Note: the PDK is modified. The flow below ran on ASAP7 with modified .lib files, in which the cells' delays, pin capacitances and power were randomly rescaled. The results are therefore not those of the original ASAP7. The other PDK files (.lef, .gds, wire RC) are unchanged.

<file path="config.mk">
export PLATFORM = asap7
export DESIGN_NAME = data_ram_bank_xbar
export DESIGN_NICKNAME = d
export VERILOG_FILES = /design/src/rtl/mem_map_pkg.sv /design/src/rtl/rr_arbiter.sv /design/src/rtl/data_ram_bank_xbar.sv
export SDC_FILE = /design/constraint.sdc
export NUM_CORES = 1
export LEC_CHECK = 0
export ABC_AREA = 1
export BUFFER_PORTS_ARGS = -buffer_cell BUFx2_ASAP7_75t_R
export CORE_MARGIN = 1
export CORE_UTILIZATION = 46
export CORNER = WC
export DETAILED_ROUTE_END_ITERATION = 8
export PLACE_DENSITY = 0.72
export SYNTH_ARGS = -nofsm -noshare
export SYNTH_HDL_FRONTEND = slang
export SYNTH_SLANG_ARGS = --single-unit
export WC_NLDM_LIB_FILES = /design/modified/asap7sc7p5t_AO_RVT_SS_nldm_211120.lib /design/modified/asap7sc7p5t_INVBUF_RVT_SS_nldm_220122.lib /design/modified/asap7sc7p5t_OA_RVT_SS_nldm_211120.lib /design/modified/asap7sc7p5t_SIMPLE_RVT_SS_nldm_211120.lib /design/modified/asap7sc7p5t_SEQ_RVT_SS_nldm_220123.lib
</file>
<file path="constraint.sdc">
# times in ps, capacitances in fF
create_clock -name clk -period 2140 [get_ports clk]
set_input_delay 428 -clock clk [delete_from_list [all_inputs] [get_ports clk]]
set_output_delay 428 -clock clk [all_outputs]
set_load 5 [all_outputs]
</file>
<file path="src/rtl/mem_map_pkg.sv">
// Data-RAM memory map: bank window constants and the per-bank address rule.
// Bank i covers [base + i*size, base + (i+1)*size - 1].
package mem_map_pkg;

  localparam logic [31:0] RAM_BANK_SIZE          = 32'h0000_8000;
  localparam logic [31:0] DATA_RAM_START_ADDRESS = 32'h0000_8000;

  typedef struct packed {
    logic [31:0] idx;
    logic [31:0] start_addr;
    logic [31:0] end_addr;
  } mem_map_t;

  function automatic mem_map_t bank_rule(input int unsigned i, input logic [31:0] base,
                                         input logic [31:0] size);
    mem_map_t rule;
    rule.idx        = 32'(i);
    rule.start_addr = base + 32'(i) * size;
    rule.end_addr   = rule.start_addr + size - 32'd1;
    return rule;
  endfunction

endpackage

</file>
<file path="src/rtl/rr_arbiter.sv">
// Round-robin arbiter: the search for a requester starts at i_ptr and wraps.
// Purely combinational; the caller owns and advances the pointer.
module rr_arbiter #(
  parameter  int unsigned N  = 4,
  localparam int unsigned IW = (N > 1) ? $clog2(N) : 1
) (
  input  logic [N-1:0]  i_req,
  input  logic [IW-1:0] i_ptr,
  output logic [N-1:0]  o_gnt,
  output logic [IW-1:0] o_gnt_idx
);

  logic          w_found;
  logic [IW-1:0] w_k;

  always_comb begin
    o_gnt     = '0;
    o_gnt_idx = '0;
    w_found   = 1'b0;
    w_k       = '0;
    for (int unsigned i = 0; i < N; i++) begin
      w_k = IW'((32'(i_ptr) + i) % N);
      if (!w_found && i_req[w_k]) begin
        o_gnt[w_k] = 1'b1;
        o_gnt_idx  = w_k;
        w_found    = 1'b1;
      end
    end
  end

endmodule

</file>
<file path="src/rtl/data_ram_bank_xbar.sv">
// Crossbar from NUM_REQ LSU ports onto NUM_BANKS data-RAM banks, round-robin per bank,
// with a fixed one-cycle response path (read data, write completion or window error).
module data_ram_bank_xbar
  import mem_map_pkg::*;
#(
  parameter int unsigned NUM_REQ   = 4,
  parameter int unsigned NUM_BANKS = 4,
  parameter logic [31:0] BANK_SIZE = RAM_BANK_SIZE,
  parameter logic [31:0] BASE_ADDR = DATA_RAM_START_ADDRESS,
  parameter int unsigned DATA_W    = 32,
  localparam int unsigned AW   = $clog2(BANK_SIZE / 4),
  localparam int unsigned BE_W = DATA_W / 8
) (
  input  logic                               clk,
  input  logic                               reset,
  input  logic [NUM_REQ-1:0]                 req_valid_i,
  output logic [NUM_REQ-1:0]                 req_ready_o,
  input  logic [NUM_REQ-1:0]                 req_we_i,
  input  logic [NUM_REQ-1:0][31:0]           req_addr_i,
  input  logic [NUM_REQ-1:0][DATA_W-1:0]     req_wdata_i,
  input  logic [NUM_REQ-1:0][BE_W-1:0]       req_be_i,
  output logic [NUM_REQ-1:0]                 rsp_valid_o,
  output logic [NUM_REQ-1:0][DATA_W-1:0]     rsp_rdata_o,
  output logic [NUM_REQ-1:0]                 rsp_err_o,
  output logic [NUM_BANKS-1:0]               bank_req_o,
  output logic [NUM_BANKS-1:0]               bank_we_o,
  output logic [NUM_BANKS-1:0][AW-1:0]       bank_addr_o,
  output logic [NUM_BANKS-1:0][DATA_W-1:0]   bank_wdata_o,
  output logic [NUM_BANKS-1:0][BE_W-1:0]     bank_be_o,
  input  logic [NUM_BANKS-1:0][DATA_W-1:0]   bank_rdata_i
);

  localparam int unsigned BW = (NUM_BANKS > 1) ? $clog2(NUM_BANKS) : 1;
  localparam int unsigned RW = (NUM_REQ > 1) ? $clog2(NUM_REQ) : 1;

  if (NUM_BANKS == 0 || (NUM_BANKS & (NUM_BANKS - 1)) != 0) begin : g_chk_nb
    $error("NUM_BANKS must be a power of two");
  end
  if (BANK_SIZE < 32'd8 || (BANK_SIZE & (BANK_SIZE - 32'd1)) != 32'd0) begin : g_chk_bs
    $error("BANK_SIZE must be a power of two of at least 8 bytes");
  end
  if ((BASE_ADDR & (BANK_SIZE - 32'd1)) != 32'd0) begin : g_chk_base
    $error("BASE_ADDR must be BANK_SIZE-aligned");
  end

  logic [NUM_REQ-1:0][NUM_BANKS-1:0] w_hit;
  logic [NUM_REQ-1:0]                w_inr;
  logic [NUM_REQ-1:0][BW-1:0]        w_bsel;
  logic [NUM_BANKS-1:0][NUM_REQ-1:0] w_breq;
  logic [NUM_BANKS-1:0][NUM_REQ-1:0] w_gnt;
  logic [NUM_BANKS-1:0][RW-1:0]      w_gidx;
  logic [NUM_BANKS-1:0][RW-1:0]      r_ptr;
  logic [NUM_REQ-1:0]                r_vld, r_err, r_we;
  logic [NUM_REQ-1:0][BW-1:0]        r_bank;

  // Bounds are compared on the raw address, so nothing below the window can wrap into a bank.
  for (genvar r = 0; r < NUM_REQ; r++) begin : g_dec
    for (genvar b = 0; b < NUM_BANKS; b++) begin : g_rule
      localparam mem_map_t RULE = bank_rule(b, BASE_ADDR, BANK_SIZE);
      assign w_hit[r][b] = (req_addr_i[r] >= RULE.start_addr) && (req_addr_i[r] <= RULE.end_addr);
    end
  end

  always_comb begin
    w_inr  = '0;
    w_bsel = '0;
    w_breq = '0;
    for (int unsigned r = 0; r < NUM_REQ; r++) begin
      w_inr[r] = |w_hit[r];
      for (int unsigned b = 0; b < NUM_BANKS; b++) begin
        if (w_hit[r][b]) w_bsel[r] = BW'(b);
        w_breq[b][r] = !reset && req_valid_i[r] && w_hit[r][b];
      end
    end
  end

  for (genvar b = 0; b < NUM_BANKS; b++) begin : g_arb
    rr_arbiter #(.N(NUM_REQ)) u_arb (
      .i_req     (w_breq[b]),
      .i_ptr     (r_ptr[b]),
      .o_gnt     (w_gnt[b]),
      .o_gnt_idx (w_gidx[b])
    );
  end

  always_comb begin
    bank_req_o   = '0;
    bank_we_o    = '0;
    bank_addr_o  = '0;
    bank_wdata_o = '0;
    bank_be_o    = '0;
    req_ready_o  = '0;
    for (int unsigned b = 0; b < NUM_BANKS; b++) begin
      if (|w_gnt[b]) begin
        bank_req_o[b]   = 1'b1;
        bank_we_o[b]    = req_we_i[w_gidx[b]];
        bank_addr_o[b]  = req_addr_i[w_gidx[b]][AW+1:2];
        bank_wdata_o[b] = req_wdata_i[w_gidx[b]];
        bank_be_o[b]    = req_be_i[w_gidx[b]];
      end
    end
    // Out-of-window requests are accepted at once and answered with an error.
    for (int unsigned r = 0; r < NUM_REQ; r++) begin
      req_ready_o[r] = !reset && req_valid_i[r] && !w_inr[r];
      for (int unsigned b = 0; b < NUM_BANKS; b++)
        if (w_gnt[b][r]) req_ready_o[r] = 1'b1;
    end
  end

  always_ff @(posedge clk) begin
    if (reset) begin
      r_ptr  <= '0;
      r_vld  <= '0;
      r_err  <= '0;
      r_we   <= '0;
      r_bank <= '0;
    end else begin
      for (int unsigned b = 0; b < NUM_BANKS; b++)
        if (|w_gnt[b]) r_ptr[b] <= (w_gidx[b] == RW'(NUM_REQ - 1)) ? '0 : w_gidx[b] + 1'b1;
      r_vld  <= req_ready_o;
      r_err  <= ~w_inr;
      r_we   <= req_we_i;
      r_bank <= w_bsel;
    end
  end

  always_comb begin
    rsp_rdata_o = '0;
    for (int unsigned r = 0; r < NUM_REQ; r++)
      if (r_vld[r] && !r_we[r] && !r_err[r]) rsp_rdata_o[r] = bank_rdata_i[r_bank[r]];
  end

  assign rsp_valid_o = r_vld;
  assign rsp_err_o   = r_vld & r_err;

endmodule
</file>
<file path="asap7_excerpts/config.mk">
# Some lines of asap7/config.mk
# A value set with ?= is a default, which the design's own settings replace.
export DONT_USE_CELLS          = *x1p*_ASAP7* *xp*_ASAP7*
export DONT_USE_CELLS          += SDF* ICG*
export IO_PLACER_H             ?= M4
export IO_PLACER_V             ?= M5
export PLACE_DENSITY ?= 0.60
export MIN_ROUTING_LAYER       ?= M2
export MIN_CLK_ROUTING_LAYER   ?= M4
export MAX_ROUTING_LAYER       ?= M7
</file>
<file path="asap7_excerpts/tech.lef">
# Some lines of asap7/lef/asap7_tech_1x_201209.lef
LAYER M2
  TYPE ROUTING ;
  DIRECTION HORIZONTAL ;
  WIDTH 0.018 ;
  PITCH 0.045 0.036 ;
END M2
LAYER M3
  TYPE ROUTING ;
  DIRECTION VERTICAL ;
  PITCH 0.036 ;
  WIDTH 0.018 ;
END M3
LAYER M4
  TYPE ROUTING ;
  DIRECTION HORIZONTAL ;
  PITCH 0.048 ;
  WIDTH 0.024 ;
END M4
LAYER M5
  TYPE ROUTING ;
  DIRECTION VERTICAL ;
  PITCH 0.048 ;
  WIDTH 0.024 ;
END M5
LAYER M6
  TYPE ROUTING ;
  DIRECTION HORIZONTAL ;
  PITCH 0.064 ;
  WIDTH 0.032 ;
END M6
LAYER M7
  TYPE ROUTING ;
  DIRECTION VERTICAL ;
  PITCH 0.064 ;
  WIDTH 0.032 ;
  TYPE ROUTING ;
  DIRECTION VERTICAL ;
END M7
# Some lines of asap7/lef/asap7sc7p5t_28_R_1x_220121a.lef
SITE asap7sc7p5t
  CLASS CORE ;
  SIZE 0.054 BY 0.270 ;
END asap7sc7p5t
</file>
<file path="asap7_excerpts/setRC.tcl">
# Some lines of asap7/setRC.tcl
# kohm/um and fF/um, for estimates until the routed wires are extracted.
set_layer_rc -layer M2 -resistance 4.62311E-02 -capacitance 1.84542E-01
set_layer_rc -layer M3 -resistance 3.63251E-02 -capacitance 1.53955E-01
set_layer_rc -layer M4 -resistance 2.03083E-02 -capacitance 1.89434E-01
set_layer_rc -layer M5 -resistance 1.93005E-02 -capacitance 1.71593E-01
set_layer_rc -layer M6 -resistance 1.18619E-02 -capacitance 1.76146E-01
set_layer_rc -layer M7 -resistance 1.25311E-02 -capacitance 1.47030E-01
set_wire_rc -signal -resistance 3.23151E-02 -capacitance 1.73323E-01
set_wire_rc -clock -resistance 5.13971E-02 -capacitance 1.44549E-01
</file>
<file path="asap7_excerpts/modified/cells.lib">
/* modified .lib (not the original values) */
/* Excerpt of the modified library that the flow read. Cells: for some kinds of gate, the type with
   the most instances after synthesis (run 1). Some cells of the worst setup path after synthesis
   (run 1) are included. Some of that path's arcs have their delay table, with only the index points
   near the path's slews and loads. Further tables are examples, with their first few index points
   only. All files have the units and conditions of the first. Other cells, attributes and tables
   are omitted. */
/* /design/modified/asap7sc7p5t_AO_RVT_SS_nldm_211120.lib (modified) */
library (asap7sc7p5t_AO_RVT_SS_nldm_211120) {
  delay_model : table_lookup;
  capacitive_load_unit (1,ff);
  leakage_power_unit : "1pW";
  time_unit : "1ps";
  voltage_unit : "1V";
  nom_voltage : 0.63;
  lu_table_template (delay_template_7x7_x1) {
    variable_1 : input_net_transition;
    variable_2 : total_output_net_capacitance;
  }
  cell (AOI21x1_ASAP7_75t_R) {
    area : 0.11664;
    leakage_power () {
      value : 3056.82;
    }
    pin (Y) {
      direction : output;
      function : "(!A1 * !B) + (!A2 * !B)";
      timing () {
        related_pin : "A1";
        timing_sense : negative_unate;
        timing_type : combinational;
        cell_rise (delay_template_7x7_x1) {
          index_1 ("5, 10, 20");
          index_2 ("0.36, 0.72");
          values ( \
            "16.2601, 19.5786", \
            "17.8651, 21.2078", \
            "20.9026, 24.4085" \
          );
        }
      }
    }
    pin (A1) {
      direction : input;
      capacitance : 1.34858;
    }
    pin (A2) {
      direction : input;
      capacitance : 1.15981;
    }
    pin (B) {
      direction : input;
      capacitance : 1.39692;
    }
  }
}
/* /design/modified/asap7sc7p5t_INVBUF_RVT_SS_nldm_220122.lib (modified) */
library (asap7sc7p5t_INVBUF_RVT_SS_nldm_211120) {
  lu_table_template (delay_template_7x7_x1) {
    variable_1 : input_net_transition;
    variable_2 : total_output_net_capacitance;
  }
  power_lut_template (power_template_7x7_x1) {
    variable_1 : input_transition_time;
    variable_2 : total_output_net_capacitance;
  }
  cell (BUFx2_ASAP7_75t_R) {
    area : 0.0729;
    leakage_power () {
      value : 2395.09;
    }
    pin (Y) {
      direction : output;
      function : "A";
    }
    pin (A) {
      direction : input;
      capacitance : 0.58754;
    }
  }
  cell (BUFx6f_ASAP7_75t_R) {
    area : 0.1458;
    pin (Y) {
      direction : output;
      function : "A";
      timing () {
        related_pin : "A";
        timing_sense : positive_unate;
        timing_type : combinational;
        cell_rise (delay_template_7x7_x1) {
          index_1 ("20, 40, 80");
          index_2 ("5.76, 11.52, 23.04");
          values ( \
            "28.9511, 35.4148, 47.7368", \
            "35.3193, 41.8761, 54.1893", \
            "44.5133, 51.1632, 63.5247" \
          );
        }
      }
    }
    pin (A) {
      direction : input;
      capacitance : 1.29832;
    }
  }
  cell (INVx1_ASAP7_75t_R) {
    area : 0.04374;
    leakage_power () {
      value : 1202.17;
    }
    pin (Y) {
      direction : output;
      function : "!A";
      internal_power () {
        related_pin : "A";
        rise_power (power_template_7x7_x1) {
          index_1 ("5, 10, 20");
          index_2 ("0.72, 1.44, 2.88");
          values ( \
            "0.0776615, 0.0788604, 0.0797127", \
            "0.0754415, 0.0771503, 0.078155", \
            "0.0728977, 0.0740791, 0.0753381" \
          );
        }
      }
    }
    pin (A) {
      direction : input;
      capacitance : 0.607704;
    }
  }
  cell (INVx2_ASAP7_75t_R) {
    area : 0.05832;
    pin (Y) {
      direction : output;
      function : "!A";
      timing () {
        related_pin : "A";
        timing_sense : negative_unate;
        timing_type : combinational;
        cell_rise (delay_template_7x7_x1) {
          index_1 ("20, 40, 80");
          index_2 ("1.44, 2.88");
          values ( \
            "10.5339, 14.1538", \
            "13.9458, 19.0113", \
            "18.4232, 25.4411" \
          );
        }
      }
    }
    pin (A) {
      direction : input;
      capacitance : 1.16483;
    }
  }
}
/* /design/modified/asap7sc7p5t_OA_RVT_SS_nldm_211120.lib (modified) */
library (asap7sc7p5t_OA_RVT_SS_nldm_211120) {
  lu_table_template (delay_template_7x7_x1) {
    variable_1 : input_net_transition;
    variable_2 : total_output_net_capacitance;
  }
  power_lut_template (power_template_7x7_x1) {
    variable_1 : input_transition_time;
    variable_2 : total_output_net_capacitance;
  }
  cell (OA21x2_ASAP7_75t_R) {
    area : 0.10206;
    leakage_power () {
      value : 4517.18;
    }
    pin (Y) {
      direction : output;
      function : "(A1 * B) + (A2 * B)";
      timing () {
        related_pin : "A1";
        timing_sense : positive_unate;
        timing_type : combinational;
        cell_rise (delay_template_7x7_x1) {
          index_1 ("5, 10, 20");
          index_2 ("1.44, 2.88");
          values ( \
            "36.8407, 43.9194", \
            "38.7086, 45.7971", \
            "42.9205, 49.9751" \
          );
        }
      }
      internal_power () {
        related_pin : "B";
        when : "(!A1 * A2)";
        rise_power (power_template_7x7_x1) {
          index_1 ("5, 10, 20");
          index_2 ("1.44, 2.88, 5.76");
          values ( \
            "0.101864, 0.106339, 0.110508", \
            "0.100439, 0.104756, 0.108997", \
            "0.0980315, 0.101941, 0.106176" \
          );
        }
      }
    }
    pin (A1) {
      direction : input;
      capacitance : 0.482225;
    }
    pin (A2) {
      direction : input;
      capacitance : 0.510349;
    }
    pin (B) {
      direction : input;
      capacitance : 0.499712;
    }
  }
}
/* /design/modified/asap7sc7p5t_SIMPLE_RVT_SS_nldm_211120.lib (modified) */
library (asap7sc7p5t_SIMPLE_RVT_SS_nldm_211120) {
  lu_table_template (delay_template_7x7_x1) {
    variable_1 : input_net_transition;
    variable_2 : total_output_net_capacitance;
  }
  power_lut_template (power_template_7x7_x1) {
    variable_1 : input_transition_time;
    variable_2 : total_output_net_capacitance;
  }
  cell (AND3x1_ASAP7_75t_R) {
    area : 0.08748;
    leakage_power () {
      value : 2879.9;
    }
    pin (Y) {
      direction : output;
      function : "(A * B * C)";
      timing () {
        related_pin : "A";
        timing_sense : positive_unate;
        timing_type : combinational;
        cell_rise (delay_template_7x7_x1) {
          index_1 ("5, 10");
          index_2 ("0.72, 1.44");
          values ( \
            "41.7483, 49.3429", \
            "43.3241, 50.874" \
          );
        }
      }
    }
    pin (A) {
      direction : input;
      capacitance : 0.521235;
    }
    pin (B) {
      direction : input;
      capacitance : 0.485576;
    }
    pin (C) {
      direction : input;
      capacitance : 0.484826;
    }
  }
  cell (NAND2x1_ASAP7_75t_R) {
    area : 0.08748;
    leakage_power () {
      value : 1009.7;
    }
    pin (Y) {
      direction : output;
      function : "(!A) + (!B)";
      timing () {
        related_pin : "A";
        timing_sense : negative_unate;
        timing_type : combinational;
        cell_rise (delay_template_7x7_x1) {
          index_1 ("10, 20, 40");
          index_2 ("0.72, 1.44");
          values ( \
            "19.2676, 24.8196", \
            "23.3705, 28.8889", \
            "31.1044, 37.4243" \
          );
        }
      }
    }
    pin (A) {
      direction : input;
      capacitance : 1.00814;
    }
    pin (B) {
      direction : input;
      capacitance : 1.00764;
    }
  }
  cell (NOR2x1_ASAP7_75t_R) {
    area : 0.08748;
    leakage_power () {
      value : 2650.96;
    }
    pin (Y) {
      direction : output;
      function : "(!A * !B)";
      timing () {
        related_pin : "A";
        timing_sense : negative_unate;
        timing_type : combinational;
        cell_rise (delay_template_7x7_x1) {
          index_1 ("10, 20, 40, 80");
          index_2 ("1.44, 2.88");
          values ( \
            "16.2091, 23.5983", \
            "18.4974, 25.9316", \
            "22.3268, 30.1374", \
            "27.1826, 36.5281" \
          );
        }
      }
      internal_power () {
        related_pin : "B";
        rise_power (power_template_7x7_x1) {
          index_1 ("5, 10, 20");
          index_2 ("0.72, 1.44");
          values ( \
            "0.14146, 0.143519", \
            "0.137667, 0.140137", \
            "0.134607, 0.136616" \
          );
        }
      }
    }
    pin (A) {
      direction : input;
      capacitance : 0.987215;
    }
    pin (B) {
      direction : input;
      capacitance : 1.00344;
    }
  }
  cell (NOR3x1_ASAP7_75t_R) {
    area : 0.16038;
    pin (Y) {
      direction : output;
      function : "(!A * !B * !C)";
      timing () {
        related_pin : "C";
        timing_sense : negative_unate;
        timing_type : combinational;
        cell_rise (delay_template_7x7_x1) {
          index_1 ("10, 20, 40");
          index_2 ("0.72, 1.44");
          values ( \
            "15.4328, 19.1866", \
            "17.5042, 21.2784", \
            "20.3812, 24.5028" \
          );
        }
      }
    }
    pin (A) {
      direction : input;
      capacitance : 1.29848;
    }
    pin (B) {
      direction : input;
      capacitance : 1.25869;
    }
    pin (C) {
      direction : input;
      capacitance : 1.21131;
    }
  }
  cell (OR3x1_ASAP7_75t_R) {
    area : 0.08748;
    leakage_power () {
      value : 1658.4;
    }
    pin (Y) {
      direction : output;
      function : "(A) + (B) + (C)";
      timing () {
        related_pin : "A";
        timing_sense : positive_unate;
        timing_type : combinational;
        cell_rise (delay_template_7x7_x1) {
          index_1 ("5, 10");
          index_2 ("0.72, 1.44, 2.88");
          values ( \
            "25.9886, 32.5724, 45.1884", \
            "28.3446, 34.9608, 47.6362" \
          );
        }
      }
    }
    pin (A) {
      direction : input;
      capacitance : 0.708441;
    }
    pin (B) {
      direction : input;
      capacitance : 0.659065;
    }
    pin (C) {
      direction : input;
      capacitance : 0.659737;
    }
  }
  cell (XOR2x2_ASAP7_75t_R) {
    area : 0.16038;
    leakage_power () {
      value : 4377.73;
    }
    pin (Y) {
      direction : output;
      function : "(A * !B) + (!A * B)";
      timing () {
        related_pin : "A";
        timing_sense : positive_unate;
        timing_type : combinational;
        when : "!B";
        cell_rise (delay_template_7x7_x1) {
          index_1 ("5, 10, 20");
          index_2 ("1.44, 2.88");
          values ( \
            "26.8892, 31.8592", \
            "28.0748, 33.0342", \
            "30.1173, 35.0765" \
          );
        }
      }
    }
    pin (A) {
      direction : input;
      capacitance : 1.02518;
    }
    pin (B) {
      direction : input;
      capacitance : 1.0904;
    }
  }
}
/* /design/modified/asap7sc7p5t_SEQ_RVT_SS_nldm_220123.lib (modified) */
library (asap7sc7p5t_SEQ_RVT_SS_nldm_220123) {
  lu_table_template (delay_template_7x7) {
    variable_1 : input_net_transition;
    variable_2 : total_output_net_capacitance;
  }
  cell (DFFHQNx1_ASAP7_75t_R) {
    area : 0.2916;
    leakage_power () {
      value : 4313.09;
    }
    pin (QN) {
      direction : output;
      function : "IQN";
      timing () {
        related_pin : "CLK";
        timing_sense : non_unate;
        timing_type : rising_edge;
        cell_rise (delay_template_7x7) {
          index_1 ("5, 10, 20");
          index_2 ("0.72, 1.44");
          values ( \
            "57.1816, 63.5238", \
            "58.6814, 65.0193", \
            "61.736, 68.0698" \
          );
        }
      }
    }
    pin (CLK) {
      direction : input;
      capacitance : 0.495768;
    }
    pin (D) {
      direction : input;
      capacitance : 0.582446;
    }
    ff (IQN,IQNN) {
      clocked_on : "CLK";
      next_state : "!D";
    }
  }
}
</file>
(results with the modified .lib)
# After elaboration in Yosys (flattened, before gate mapping)
# Index checks and enable logic that the tools add are counted.
# totals
word_cells	430
latchBits	0
out_inout_bits	344
register_bits	28
mem_bits_rw	0
rom_bits	0
mem_count	0
# op_classes
add_sub_neg	16
bitwise_logic	14
mul	0
eq_ne	4
shift	0
n_reduce_logical	109
n_div	0
n_lt_le_gt_ge	72
muxes	204
# op_table
op	count
32-bit binary-select mux with 2-bit select	12
32-bit two-way mux	16
32-bit by 17-bit greater-or-equal comparator with 1-bit output, second input constant	8
32-bit by 17-bit <= comparator with 1-bit output, second input constant	8
32-bit by 16-bit greater-or-equal comparator with 1-bit output, second input constant	4
32-bit by 18-bit greater-or-equal comparator with 1-bit output, second input constant	4
32-bit by 16-bit <= comparator with 1-bit output, second input constant	4
32-bit by 18-bit <= comparator with 1-bit output, second input constant	4
4-bit two-way mux	24
1-bit logical AND	76
1-bit two-way mux	76
2-bit by 3-bit < comparator with 1-bit output, second input constant	24
15-bit two-way mux	4
2-bit two-way mux	28
13-bit two-way mux	4
4-bit OR	12
1-bit binary-select mux with 2-bit select	20
4-bit binary-select mux with 2-bit select	4
1-bit demux with 2-bit select	16
2-bit by 1-bit greater-or-equal comparator with 1-bit output, second input constant	16
4-bit OR reduction	8
1-bit zero test	25
2-bit by 1-bit adder with 2-bit output, second input constant	8
2-bit adder, second input constant	8
3 further kinds	6

# Logic depth before layout (Yosys ltp)
# Gate-level depths: netlist (run 1).
# logic_depth
word_depth	19
ltp_mapped	24

# By module
# Synthesis (run 1) repeated with hierarchy kept, for this count alone.
# hier_totals
hier_cells	2856
hier_area_um2	274.571
# modules_own_cells
mod	area_each_um2	cells_each	n_inst	seq_area_each_um2
data_ram_bank_xbar	237.537	2520	1	8.165
rr_arbiter at g_arb[1].u_arb ...	9.302	84	2	0.000
rr_arbiter at g_arb[0].u_arb ...	9.215	84	2	0.000

# Worst setup path after synthesis (run 1)
# OpenSTA, ideal clock, no wires.
# synth_timing
kind	in2out
startpoint	in req_addr_i[54] (netlist bit)
endpoint	out bank_addr_o[37] (netlist bit)
slack_ps	731.8
t_arrival_ps	980.2
path_stages	22
path_buffers	2
path_cell_list	NOR2x1 -> NAND2x1 -> NOR2x1 -> NAND2x2 -> NOR2x1 -> INVx2 -> NOR2x2 -> INVx2 -> NOR2x1 -> NOR2x1 -> NOR2x1 -> NOR2x2 -> INVx2 -> NOR3x1 -> NOR2x1 -> NOR2x2 -> BUFx6f -> BUFx2 -> NOR3x1 -> NOR3x1 -> NOR2x1 -> NOR2x1
# synth_rtl
element	line_no	source
start, declared	data_ram_bank_xbar.sv:19	input logic [NUM_REQ-1:0][31:0] req_addr_i,
end, declared	data_ram_bank_xbar.sv:27	output logic [NUM_BANKS-1:0][AW-1:0] bank_addr_o,

# Use of the excerpt's cells after synthesis (run 1)
# synth_cells_by_type
cell_type	count	area_um2
NOR2x1	1351	118.185
NOR3x1	683	109.540
OA21x2	395	40.314
INVx1	394	17.234
BUFx2	192	13.997
NAND2x1	45	3.937
DFFHQNx1	28	8.165
AND3x1	24	2.100
INVx2	15	0.875
AOI21x1	7	0.816
BUFx6f	6	0.875
OR3x1	3	0.262
XOR2x2	1	0.160
types not in the excerpt (17)	311	35.881
total	3455	352.340

# Worst setup path after synthesis (run 1), arc by arc
# OpenSTA, ideal clock, no wires.
# synth_launch
kind	in2out
input_arrival_ps	428.0
# synth_arcs
cell_type	pins	edge_in_out	in_slew_ps	load_cap_fF	cell_delay_ps	t_out_ps
NOR2x1	A -> Y	rise -> fall	0.0	2.55	15.5	443.5
NAND2x1	A -> Y	fall -> rise	26.4	1.00	28.1	471.6
NOR2x1	B -> Y	rise -> fall	31.8	2.36	22.5	494.1
NAND2x2	A -> Y	fall -> rise	25.3	5.27	40.0	534.1
NOR2x1	B -> Y	rise -> fall	56.5	1.67	25.0	559.1
INVx2	A -> Y	fall -> rise	24.8	2.02	13.0	572.0
NOR2x2	B -> Y	rise -> fall	15.3	4.19	16.7	588.8
INVx2	A -> Y	fall -> rise	24.8	1.00	10.1	598.9
NOR2x1	B -> Y	rise -> fall	10.7	1.59	13.3	612.2
NOR2x1	A -> Y	fall -> rise	27.4	1.47	20.1	632.3
NOR2x1	B -> Y	rise -> fall	24.4	2.02	18.9	651.2
NOR2x2	B -> Y	fall -> rise	27.4	4.51	23.2	674.4
INVx2	A -> Y	rise -> fall	33.1	4.75	19.0	693.4
NOR3x1	A -> Y	fall -> rise	21.7	3.94	31.3	724.7
NOR2x1	B -> Y	rise -> fall	54.4	2.02	26.3	751.1
NOR2x2	B -> Y	fall -> rise	26.8	5.06	24.5	775.6
BUFx6f	A -> Y	rise -> rise	39.3	5.88	35.2	810.8
BUFx2	A -> Y	rise -> rise	20.2	11.66	62.1	872.9
NOR3x1	C -> Y	rise -> fall	84.9	1.21	35.6	908.6
NOR3x1	C -> Y	fall -> rise	34.1	0.96	20.9	929.4
NOR2x1	A -> Y	rise -> fall	24.7	1.00	16.3	945.8
NOR2x1	B -> Y	fall -> rise	16.4	5.00	34.4	980.2
# synth_path_end
t_arrival_ps	980.2
t_required_ps	1712.0
slack_ps	731.8

(results with the modified .lib)
==> results of run 1 <==
-- flip-flops by register name (all words and copies together) (netlist names) --
signal       flops
r_err            4
r_bank           8
r_we             4
r_ptr            8
rsp_valid_o      4
-- cell usage after synthesis, drive strengths merged --
cell,instances
AND2,24
AND3,24
AND4,5
AND5,2
AO21,2
AOI21,7
AOI211,1
BUF,265
DFFHQN,28
INV,410
NAND2,54
NAND3,2
NOR2,1399
NOR3,683
OA21,395
OA211,129
OA22,1
OAI21,19
OR3,3
OR4,1
XOR2,1
-- cell usage in the layout (no fill, tap or decap), drive strengths merged --
master / synthesis / final
AOI21: 7 / 7
AOI211: 1 / 1
DFFHQN: 28 / 28
OAI21: 19 / 19
NOR2: 1399 / 1399
OA22: 1 / 1
NOR3: 683 / 683
OA21: 395 / 395
NAND2: 54 / 54
AND2: 24 / 24
OA211: 129 / 129
AND4: 5 / 5
INV: 410 / 411
NAND3: 2 / 2
AND3: 24 / 24
AO21: 2 / 2
OR3: 3 / 3
AND5: 2 / 2
XOR2: 1 / 1
BUF: 265 / 802
OR4: 1 / 1
-- final cells by class --
class	count	area, um^2	area share [%]
Multi-Input combinational cell	2752	305	76.3
Timing Repair Buffer	799	59.6	14.9
Inverter	410	18.4	4.61
Sequential cell	28	8.28	2.08
Tap cell	256	7.46	1.87
Clock buffer	3	0.525	0.132
Clock inverter	1	0.0729	0.0183
-- kinds of logic (layout without fill, tap and decap cells) --
| group | Yosys count | count (layout) | share of synthesized area, % |
|---|---|---|---|
| AO/OA/AOI/OAI | 554 | 554 | 16.7 |
| XOR/XNOR | 1 | 1 | 0.0455 |
| flip-flops | 28 | 28 | 2.32 |
| buffers and inverters | 675 | 1213 | 11.2 |
| AND/OR/NAND/NOR | 2197 | 2197 | 69.7 |
-- critical path, stage by stage --
cell	delay [ps]
BUFx2	86
INVx1	80
AND2x2	71
INVx2	35
OA21x2	63
NOR3x1	31
NOR2x1	40
NAND2x1	36
NOR2x1	26
AND2x4	68
BUFx5	129
BUFx2	149
NOR3x1	46
NOR3x1	23
NOR2x1	26
NOR2x2	12
BUFx2	44
-- routing by layer --
layer  track usage, %  up-vias  part of all wire, %
M1                  -    12180                    -
M2               34.8    17195                   34
M3               30.9     2721                   46
M4               5.66      535                   14
M5               5.49        4                  6.1
M6                  0        2               0.0083
M7                  0        -                    0
-- how the worst min path moves through the flow --
| stage | startpoint | endpoint | slack (ps) | cells past startpoint |
|---|---|---|---|---|
| floorplan | r_ptr[1] | r_ptr[1] | 114 | 4 |
| global placement | r_ptr[1] | r_ptr[1] | 119 | 3 |
| detailed placement | r_ptr[1] | r_ptr[1] | 119 | 3 |
| CTS | r_ptr[1] | r_ptr[1] | 121 | 3 |
| global route | r_ptr[1] | r_ptr[1] | 128 | 3 |
| finish | r_ptr[1] | r_ptr[1] | 121 | 3 |
-- stage by stage --
| step | utilization [%] | area, um^2 | hold slack, ps |
|---|---|---|---|
| 4_1_cts | 52.4 | 399 | 121 |
| 6_report | 52.4 | 399 | 121 |
| 3_5_place_dp | 52.3 | 399 | 119 |
| 2_1_floorplan | - | 352 | 114 |
| 5_1_grt | 52.4 | 399 | 128 |
| 3_3_place_gp | 52.3 | 399 | 119 |
-- power by group --
| group | total, mW | switching [mW] | leakage, nW | internal (mW) |
|---|---|---|---|---|
| Sequential | 0.0200 | 0.00517 | 113 | 0.0148 |
| Combinational | 1.03 | 0.728 | 8380 | 0.297 |
| Clock | 0.00901 | 0.00435 | 14.4 | 0.00465 |
| Total | 1.06 | 0.737 | 8510 | 0.316 |
==> summary.md, run 1 <==
| Metric | Value |
|---|---|
| # resized after CTS | `0` |
| Share of layout cells above drive strength 1 | `36.0%` |
| Sink Count | `28` |
| Iter 0 DRT Violations | `459` |
| CTS Buf Count | `3` |
| Placed cell count | `4,245` |
| Peak supply drop | `0.00248 V` |
| Gate Count Post-Synth | `3,455` |
| Power, Total | `1.06 mW` |
| Worst Setup Start Kind | `input pin` |
| Effective utilization at floorplan | `46.3%` |
| Die ar. | `881 um^2` |
| Vias | `32,637` |
| Vias per cell | `7.68` |
| Final nets | `4,404` |
| Grt ovf | `0` |
| Cts hold-fix bufs | `0` |
| CTS max path bufs | `2` |
| Filler cell count in the final layout | `4,421` |
| WL M2 | `4110 um` |
| DRT antenna net count | `0` |
| Seq cells post-synth | `28` |
| Sequential area share after synthesis | `2.32%` |
| Area Overhead vs Synth | `13.3%` |
| Setup slack, reg-to-reg | `1285 ps` |
| R2r endpoint | `r_ptr[3]` |
| Die Wd | `29.7 um` |
| Worst skew pair latency | `67 ps` |
| Outcome | `finished, final reports clean` |
| Post-DP HPWL | `8890 um` |
| Worst setup EP type | `output port` |
| First-pass GRT wire length | `17,300 um` |
| Final Max Tran Viols | `0` |
| Final Non-Filler Cells | `4,249` |
| Drt pass-1 iters | `4` |
| Minimum clock period | `1865 ps` |
| Max-cap violation count | `0` |
| Critical path arrival | `1437 ps` |
| Post-Route WL | `12,100 um` |
| Routed WL per cell | `2.84 um` |
| Final critical-path share of the clock period | `87.2%` |
| Syn nets | `3,865` |
| Area contributors post-synth | `NOR2x1 (34%), NOR3x1 (31%), OA21x2 (11%), INVx1 (4.9%), OA211x2 (4.3%)` |
| DP Worst Slack | `276 ps` |
| Avg Cell Area, Syn | `0.102 um^2` |
| Core Area | `761 um^2` |
| Pwr/cell area | `2660 nW/um^2` |
| Port Buffers | `745` |
| RR Startpoint | `r_ptr[2]` |
| Post-Syn Area | `352 um^2` |
| Detailed-routed wire length on M4 | `1710 um` |
| Yosys top cell by area | `NOR2x1` |
| Tightest Pin Transition | `284 ps` |
| Row count | `102` |
| Critical Path End | `bank_wdata_o[80]` |
| Largest net degree at the start of global routing | `82` |
| Reg2Reg Depth | `16` |
| Root Buffer | `BUFx8` |
| Setup Fix Bufs, Post-CTS | `0` |
| M3 routed WL | `5520 um` |
| Slew headroom | `11.4%` |
| N_diodes | `0` |
| Yosys cell types | `30` |
| CP startpoint | `reset` |
| Total GRT Usage | `15.7%` |
| Chip Height | `29.7 um` |
| H-tree levels | `1` |
| Crit Path Class | `input pin to output port` |
| Final Worst Setup Slack | `275 ps` |
| Max Fclk | `536 MHz` |
| Setup TNS Final | `0 ps` |
| Worst EP required | `1712 ps` |
| Hold Path Class | `flip-flop to flip-flop` |
| CTS tree | `done` |
| Synth Warn # | `1` |
| Hold Fails Final Rpt | `0` |
| Unrepaired setup endpoints after global routing | `no` |
| Routability-driven placement congestion ratio | `0.623` |
| DRC viols | `0` |
| Final clock skew | `4.63 ps` |
| Static leakage | `8510 nW` |
| Vias in the first global route | `28,210` |
| I/O pins | `754` |
| Clock transition at the registers of the reported paths | `30 ps` |
| Worst-path fanout max | `48` |
| Top cell type's share of synthesized area | `33.5%` |
| Final setup fails | `0` |
No activity file was read; power rests on OpenSTA's default activity.
==> run 2: changes to the inputs <==
Settings changed: CORE_ASPECT_RATIO set to 0.7.
(results with the modified .lib)
==> summary.md, run 2 (same netlist as run 1, synthesis figures left out) <==
| Metric | Value |
|---|---|
| # resized after CTS | `0 (unchanged)` |
| Vias | `32,538 (-0.30%)` |
| Worst Setup Start Kind | `input pin` |
| Iter 0 DRT Violations | `548 (+19%)` |
| CTS tree | `done` |
| Die ar. | `882 um^2 (+0.21%)` |
| Post-Route WL | `11,700 um (-2.9%)` |
| Cts hold-fix bufs | `0 (unchanged)` |
| Setup slack, reg-to-reg | `1319 ps (+34 ps)` |
| Slew headroom | `8.79% (-2.6 points)` |
| Minimum clock period | `1891 ps (+26.0 ps)` |
| Clock transition at the registers of the reported paths | `32 ps (about the same)` |
| CTS max path bufs | `2 (unchanged)` |
| CP bufs+invs | `8 (+2)` |
| Hold EP | `r_ptr[1]` |
| Setup Fix Bufs, Post-CTS | `0 (unchanged)` |
| Die Wd | `35.1 um (+18%)` |
| Reg2Reg Depth | `13 (-3)` |
| Worst-path fanout max | `47 (-2.1%)` |
| Sink Count | `28 (unchanged)` |
| Core Area | `758 um^2 (-0.39%)` |
| Final Cell Area | `400 um^2 (+0.19%)` |
| Crit path max-delay cell type | `BUFx5` |
| Final setup fails | `0 (unchanged)` |
| Unrepaired setup endpoints after global routing | `no` |
| Final clock skew | `5.47 ps (+0.847 ps)` |
| Hold path cells | `3 (unchanged)` |
| Commonest non-fill, non-tap cells in the layout | `NOR2x1 (1,351), BUFx2 (768), NOR3x1 (683)` |
| Worst EP required | `1712 ps (about the same)` |
| Root Buffer | `BUFx8` |
| Worst setup EP type | `output port` |
| Max Fclk | `529 MHz (-1.4%)` |
| Peak supply drop | `0.00184 V (-26%)` |
| H-tree levels | `1 (unchanged)` |
| Area Overhead vs Synth | `13.5%` |
| Setup TNS Final | `0 ps (unchanged)` |
| Final nets | `4,409 (+0.11%)` |
| DRC viols | `0 (unchanged)` |
| DP Area | `398 um^2 (-0.25%)` |
| Total GRT Usage | `15.3% (-0.44 points)` |
| Top Registers | `r_bank x8, r_ptr x8` |
| Delay-heaviest family, CP | `buffers and inverters` |
| Share of layout cells above drive strength 1 | `36.0% (+0.080 points)` |
| Outcome | `finished, final reports clean` |
| Static leakage | `8610 nW (+1.2%)` |
| Drt pass-1 iters | `4 (unchanged)` |
| Power, Total | `1.07 mW (+0.37%)` |
| Routed WL per cell | `2.79 um (-2.0%)` |
| Critical path arrival | `1463 ps (+26 ps)` |
| Worst skew pair latency | `69 ps (about the same)` |
| Final Non-Filler Cells | `4,211 (-0.89%)` |
| Vias per cell | `7.73 (+0.60%)` |
| Worst path max stage delay | `123 ps (-27 ps)` |
| CTS Buf Count | `3 (unchanged)` |
| Final core utilization | `52.7% (+0.31 points)` |
| Final Worst Setup Slack | `249 ps (-26.0 ps)` |
| R2r endpoint | `r_ptr[4]` |
| Final critical-path share of the clock period | `88.4% (+1.2 points)` |
| Hold Path Class | `flip-flop to flip-flop` |
| Routability-driven placement congestion ratio | `0.600 (-3.8%)` |
| Placed cell count | `4,203 (-0.99%)` |
| RR Startpoint | `r_ptr[4]` |
| DP Worst Slack | `279 ps (+2.45 ps)` |
| Post-DP HPWL | `8660 um (-2.6%)` |
| Pwr/cell area | `2670 nW/um^2 (+0.18%)` |
| Row count | `85 (-17%)` |
| Port Buffers | `745 (unchanged)` |
| Tightest Pin Transition | `292 ps (+8.29 ps)` |
| First-pass GRT wire length | `17,000 um (-1.9%)` |
| Grt ovf | `0 (unchanged)` |
| Effective utilization at floorplan | `46.5% (+0.18 points)` |
| Fin Hold WS | `121 ps (-0.464 ps)` |
| N_diodes | `0 (unchanged)` |
| Final Max Tran Viols | `0 (unchanged)` |
| Chip Height | `25.2 um (-15%)` |
| DRT antenna net count | `0 (unchanged)` |
| Hold path startpoint | `r_ptr[1]` |
| Commonest non-fill, non-tap cell in the layout | `NOR2x1` |
| Hold Fails Final Rpt | `0 (unchanged)` |
| Crit Path Class | `input pin to output port` |
| Vias in the first global route | `28,820 (+2.2%)` |
| Max-cap violation count | `0 (unchanged)` |
| Largest net degree at the start of global routing | `76 (-7.3%)` |
| Critical-path cell list | `BUFx2, INVx1, AND2x2, INVx2, NOR2x1, NOR2x2, NOR3x1, NOR2x2, INVx2, NOR2x1, NOR2x1, INVx1, NOR2x2, NOR2x2, BUFx5, BUFx5, NOR3x1, NOR3x1, NOR2x1, BUFx2` |
| I/O pins | `754 (unchanged)` |
run 2: cell types whose count changed in the layout (fill, tap and decap cells not counted):
| cell | before | now |
|---|---|---|
| BUFx24 | 0 | 4 |
| BUFx5 | 12 | 14 |
| BUFx10 | 2 | 3 |
| BUFx3 | 11 | 10 |
| INVx3 | 6 | 5 |
run 2: worst max path at each step:
stage,start,endpoint,slack [ps],depth (start not counted)
finish,reset,bank_addr_o[47],249,20
global route,reset,bank_addr_o[50],220,21
CTS,reset,bank_addr_o[50],276,21
detailed placement,reset,bank_addr_o[42],279,21
global placement,reset,bank_addr_o[42],290,21
floorplan,req_addr_i[54],bank_addr_o[37],732,22
run 2: metal layers:
layer / share of wire [%] / track usage [%] / wire (um)
M3: 43 / 28.5 / 5100
M2: 34 / 34.2 / 3980
M6: 0.034 / 0.0637 / 4
M7: 0 / 0 / 0
M5: 7.2 / 6.09 / 845
M4: 15 / 6.08 / 1810
run 2: tightest hold or removal path: cells and delay by family (launching register included):
family	cells	cell delay, ps
DFF	1	92
and+or+nand+nor	3	48
run 2: cell type report:
class	count	area, um^2
clock buffer	4	0.598
fill	4335	359
inverter	410	18.4
multi-input combinational	2752	305
sequential	28	8.28
tap	213	6.21
timing repair buffer	804	61.7
run 2: report_power, final:
| group | internal [mW] | total, mW | switching [mW] |
|---|---|---|---|
| sequential | 0.0147 | 0.0199 | 0.00506 |
| combinational | 0.301 | 1.04 | 0.727 |
| clock | 0.00494 | 0.00921 | 0.00426 |
